`config.mk`:
```
export PLATFORM = asap7
export DESIGN_NAME = rr_mux
export DESIGN_NICKNAME = d
export VERILOG_FILES = /design/src/rtl/rr_mux.sv
export SDC_FILE = /design/constraint.sdc
export NUM_CORES = 1
export LEC_CHECK = 0
export BUFFER_PORTS_ARGS = -buffer_cell BUFx3_ASAP7_75t_R
export CAP_MARGIN = 20
export CELL_PAD_IN_SITES_DETAIL_PLACEMENT = 0
export CELL_PAD_IN_SITES_GLOBAL_PLACEMENT = 1
export CORE_MARGIN = 1
export CORE_UTILIZATION = 34
export CORNER = TC
export CTS_CLUSTER_DIAMETER = 25
export CTS_CLUSTER_SIZE = 14
export DETAILED_ROUTE_END_ITERATION = 12
export HOLD_SLACK_MARGIN = 6.0
export PLACE_DENSITY_LB_ADDON = 0.1
export SLEW_MARGIN = 20
export SYNTH_ARGS = -nofsm -noshare
export SYNTH_HDL_FRONTEND = slang
export SYNTH_SLANG_ARGS = --single-unit
```
`constraint.sdc`:
```
# times in ps, capacitances in fF
create_clock -name clk -period 650 [get_ports clk]
set_clock_uncertainty 20 [all_clocks]
set_input_delay 130 -clock clk [delete_from_list [all_inputs] [get_ports clk]]
set_output_delay 130 -clock clk [all_outputs]
set_load 1 [all_outputs]
```
`src/rtl/rr_mux.sv`:
```
// Registered N-to-1 multiplexer with round-robin or fixed-priority arbitration.
// One beat is held in the output register, and it is replaced back-to-back when downstream accepts it.
module rr_mux #(
   parameter  int WIDTH = 32,
   parameter  int N     = 4,
   parameter  int MODE  = 0,
   localparam int SELW  = ($clog2(N) < 1) ? 1 : $clog2(N)
) (
   input  logic               clk,
   input  logic               rst,
   input  logic [N*WIDTH-1:0] in_data,
   input  logic [N-1:0]       in_valid,
   output logic [N-1:0]       in_ready,
   output logic [WIDTH-1:0]   out_data,
   output logic [SELW-1:0]    out_sel,
   output logic               out_valid,
   input  logic               out_ready
);

   logic [WIDTH-1:0] r_out_data;
   logic [SELW-1:0]  r_out_sel;
   logic             r_out_valid;
   logic [SELW-1:0]  r_ptr;

   logic             w_load_en;
   logic [N-1:0]     w_grant;
   logic [SELW-1:0]  w_gidx;
   logic             w_any;
   logic [WIDTH-1:0] w_sel_data;

   assign w_load_en = !r_out_valid || out_ready;

   // The search visits channels in priority order and keeps the first valid one;
   // in round-robin mode the order starts at r_ptr and wraps.
   always_comb begin
      logic [SELW-1:0] w_idx;
      w_grant = '0;
      w_gidx  = '0;
      w_any   = 1'b0;
      w_idx   = '0;
      for (int unsigned k = 0; k < N; k++) begin
         if (MODE == 1) begin
            w_idx = SELW'(k);
         end else begin
            w_idx = SELW'((32'(r_ptr) + k) % N);
         end
         if (!w_any && in_valid[w_idx]) begin
            w_any          = 1'b1;
            w_grant[w_idx] = 1'b1;
            w_gidx         = w_idx;
         end
      end
   end

   always_comb begin
      w_sel_data = '0;
      for (int unsigned i = 0; i < N; i++) begin
         if (w_grant[i]) begin
            w_sel_data = in_data[i*WIDTH +: WIDTH];
         end
      end
   end

   assign in_ready = (rst || !w_load_en) ? '0 : w_grant;

   always_ff @(posedge clk) begin
      if (rst) begin
         r_out_data  <= '0;
         r_out_sel   <= '0;
         r_out_valid <= 1'b0;
         r_ptr       <= '0;
      end else if (w_load_en) begin
         if (w_any) begin
            r_out_data  <= w_sel_data;
            r_out_sel   <= w_gidx;
            r_out_valid <= 1'b1;
            if (MODE == 0) begin
               r_ptr <= (w_gidx == SELW'(N - 1)) ? '0 : w_gidx + 1'b1;
            end
         end else begin
            r_out_valid <= 1'b0;
         end
      end
   end

   assign out_data  = r_out_data;
   assign out_sel   = r_out_sel;
   assign out_valid = r_out_valid;

endmodule

```
==> impl_metrics.env <==
export IMPL_status="finished, final reports clean"
export IMPL_p_sw_uw=60.8
export IMPL_avgSynthCellArea_um2=0.126
export IMPL_clockBufferDepth=2
export IMPL_power_density_nw_per_um2=4130
export IMPL_pwr_share_clk=0.174
export IMPL_m4_length_um=123
export IMPL_slew_violations=0
export IMPL_finalNetCount=566
export IMPL_initial_core_util=0.354
export IMPL_cts_tree="done"
export IMPL_stdcell_count=504
export IMPL_maxSlewHeadroom=0.588
export IMPL_critPathMaxFanout=33
export IMPL_fin_util=0.516
export IMPL_core_um2=97.1
export IMPL_p_comb_frac=0.435
export IMPL_htreeDepth=2
export IMPL_grt_pass1_vias=3406
export IMPL_setup_viol=0
export IMPL_clock_latency_ps=53
export IMPL_final_area_um2=50.1
export IMPL_wire_per_inst_um=2.11
export IMPL_syn_area_um2=34.4
export IMPL_drt_initial_drc_count=52
export IMPL_power_internal_uw=146
export IMPL_pin_count=174
export IMPL_grt_max_degree=37
export IMPL_placed_cells=496
export IMPL_async_reset_ff_frac=0
export IMPL_yosysWarnings=1
export IMPL_area_growth_pct=45.6
export IMPL_numPortBuffers=173
export IMPL_m2_length_um=384
export IMPL_hold_buffers=0
export IMPL_n_antenna_cell=0
export IMPL_hold_viol_final=0
export IMPL_switching_share=0.294
export IMPL_post_dp_cell_area_um2=49.4
export IMPL_route_m3_wl_um=435
export IMPL_setup_ws_ps=158
export IMPL_grt_pass1_wl_mm=1.67
export IMPL_cts_root_buf="BUFx2"
export IMPL_max_freq_ghz=2.03
export IMPL_routabilityCongestion=0.544
export IMPL_synthDistinctLibCells=25
export IMPL_gr_total_overflow=0
export IMPL_power_static_leakage_nw=46.2
export IMPL_yosysSeqAreaShare=0.314
export IMPL_track_usage=0.0888
export IMPL_cts_setup_buffers=0
export IMPL_place_ws_ps=161
export IMPL_die_x_um=12.1
export IMPL_yosys_top_cells_area="DFFHQNx1 (31%), OA21x2 (20%), AO222x2 (16%)"
export IMPL_synth_most_common_cell="OA21x2"
export IMPL_setup_tns_final_ps=0
export IMPL_power_frac_seq=0.391
export IMPL_tightestPinTransition_ps=132
export IMPL_irDropWorstVdd_mv=1.26
export IMPL_placementRows=36
export IMPL_route_detailed_drc=0
export IMPL_cts_buffers=5
export IMPL_synth_nets=408
export IMPL_yosys_register_bits=37
export IMPL_crit_arrival_ps=342
export IMPL_cts_resized=0
export IMPL_cts_sinks=37
export IMPL_critPathRequiredTime_ps=500
export IMPL_start_kind="primary input"
export IMPL_yosys_area_top_type="DFFHQNx1"
export IMPL_avgViaCountPerCell=6.76
export IMPL_final_period_utilization=0.756
export IMPL_die_area_um2=145
export IMPL_path_clk_slew_ps=35
export IMPL_drt_pre_antenna_iters=4
export IMPL_rsz0062_at_grt="false"
export IMPL_maxCapViolations=0
export IMPL_period_needed_ps=492
export IMPL_finalWirelength_mm=1.06
export IMPL_die_y_um=12.1
export IMPL_worst_setup_path_end_kind="output pin"
export IMPL_worstHoldPathType="reg2reg"
export IMPL_dr_total_vias=3409
export IMPL_drtAntennaViolNets=0
export IMPL_syn_inst=273
export IMPL_synthFlopType="DFFHQNx1"
export IMPL_hpwl_um=771
export IMPL_drive_above_1_share=0.692
export IMPL_synth_top_area_frac=0.314
export IMPL_synth_common_cells="OA21x2 (69), AO21x1 (40), INVx1 (39)"
export IMPL_path_class="in2out"
cell usage in the layout, fill, tap and decap left out, drive strengths merged, types with 2 or more instances in the layout:
cell type and n:
DFFHQN 37, AO21 40, AOI21 2, BUF 184
AOI211 2, AND2 8, INV 42, AO222 32
OA21 69, AO32 3, OAI21 3, NOR2 3
cells by family (layout without fill, tap and decap cells):
family,Yosys count,count (layout),synth area share
compound gates,154,154,0.519
buf+inv,67,226,0.127
flops,37,37,0.314
simple gates,15,15,0.0403
worst paths after layout:
check / depth (start not counted) / end / from / slack, ps
setup / recovery: 6 / in_ready[0] / in_valid[1] / 158
hold / removal: 3 / out_sel[1]$_SDFFE_PP0P_ / out_sel[1]$_SDFFE_PP0P_ / 49
setup reg to reg: 5 / out_data[4]$_SDFFE_PP0P_ / r_ptr[0]$_SDFFE_PP0P_ / 315
hold reg to reg: 3 / out_sel[1]$_SDFFE_PP0P_ / out_sel[1]$_SDFFE_PP0P_ / 49
flip-flops by register name, summed over array words and instances (netlist names):
name	count
out_sel	2
out_valid	1
r_ptr	2
out_data	32
per-layer routing:
| layer | GRT usage | vias up | share of wire |
|---|---|---|---|
| M1 | - | 1333 | - |
| M2 | 0.178 | 1721 | 0.36 |
| M3 | 0.159 | 247 | 0.41 |
| M4 | 0.0432 | 108 | 0.12 |
| M5 | 0.0603 | 0 | 0.11 |
| M6 | 0 | 0 | 0 |
| M7 | 0 | - | 0 |
critical path: stages:
cell and delay, ps:
BUFx3 18, INVx1 17, AO22x1 29, AO32x2 81
AND2x2 42, BUFx3 18
per-stage QoR:
| stage | hold WS [ps] | power, mW |
|---|---|---|
| floorplan | 50.1 | 0.143 |
| global placement | 48.4 | 0.174 |
| detailed placement | 49.6 | 0.174 |
| CTS | 48.6 | 0.209 |
| global route | 55.0 | 0.215 |
| finish | 48.6 | 0.207 |
final cells by class:
class | count | area [µm²]
Sequential cell | 37 | 10.8
Fill cell | 546 | 47.0
Inverter | 41 | 1.85
Clock inverter | 1 | 0.0729
Timing Repair Buffer | 177 | 15.5
Tap cell | 72 | 2.10
Multi-Input combinational cell | 169 | 19.2
Clock buffer | 7 | 0.554
power by group through the flow:
stage	clock (mW)	combinational [mW]	sequential (mW)
final	0.0360	0.0898	0.0808
after global routing	0.0394	0.0945	0.0812
after CTS	0.0372	0.0905	0.0808
after detailed placement	0	0.0901	0.0838
after global placement	0	0.0901	0.0837
after floorplan	0	0.0598	0.0830
Note: power is estimated with default switching activity, not from simulation.
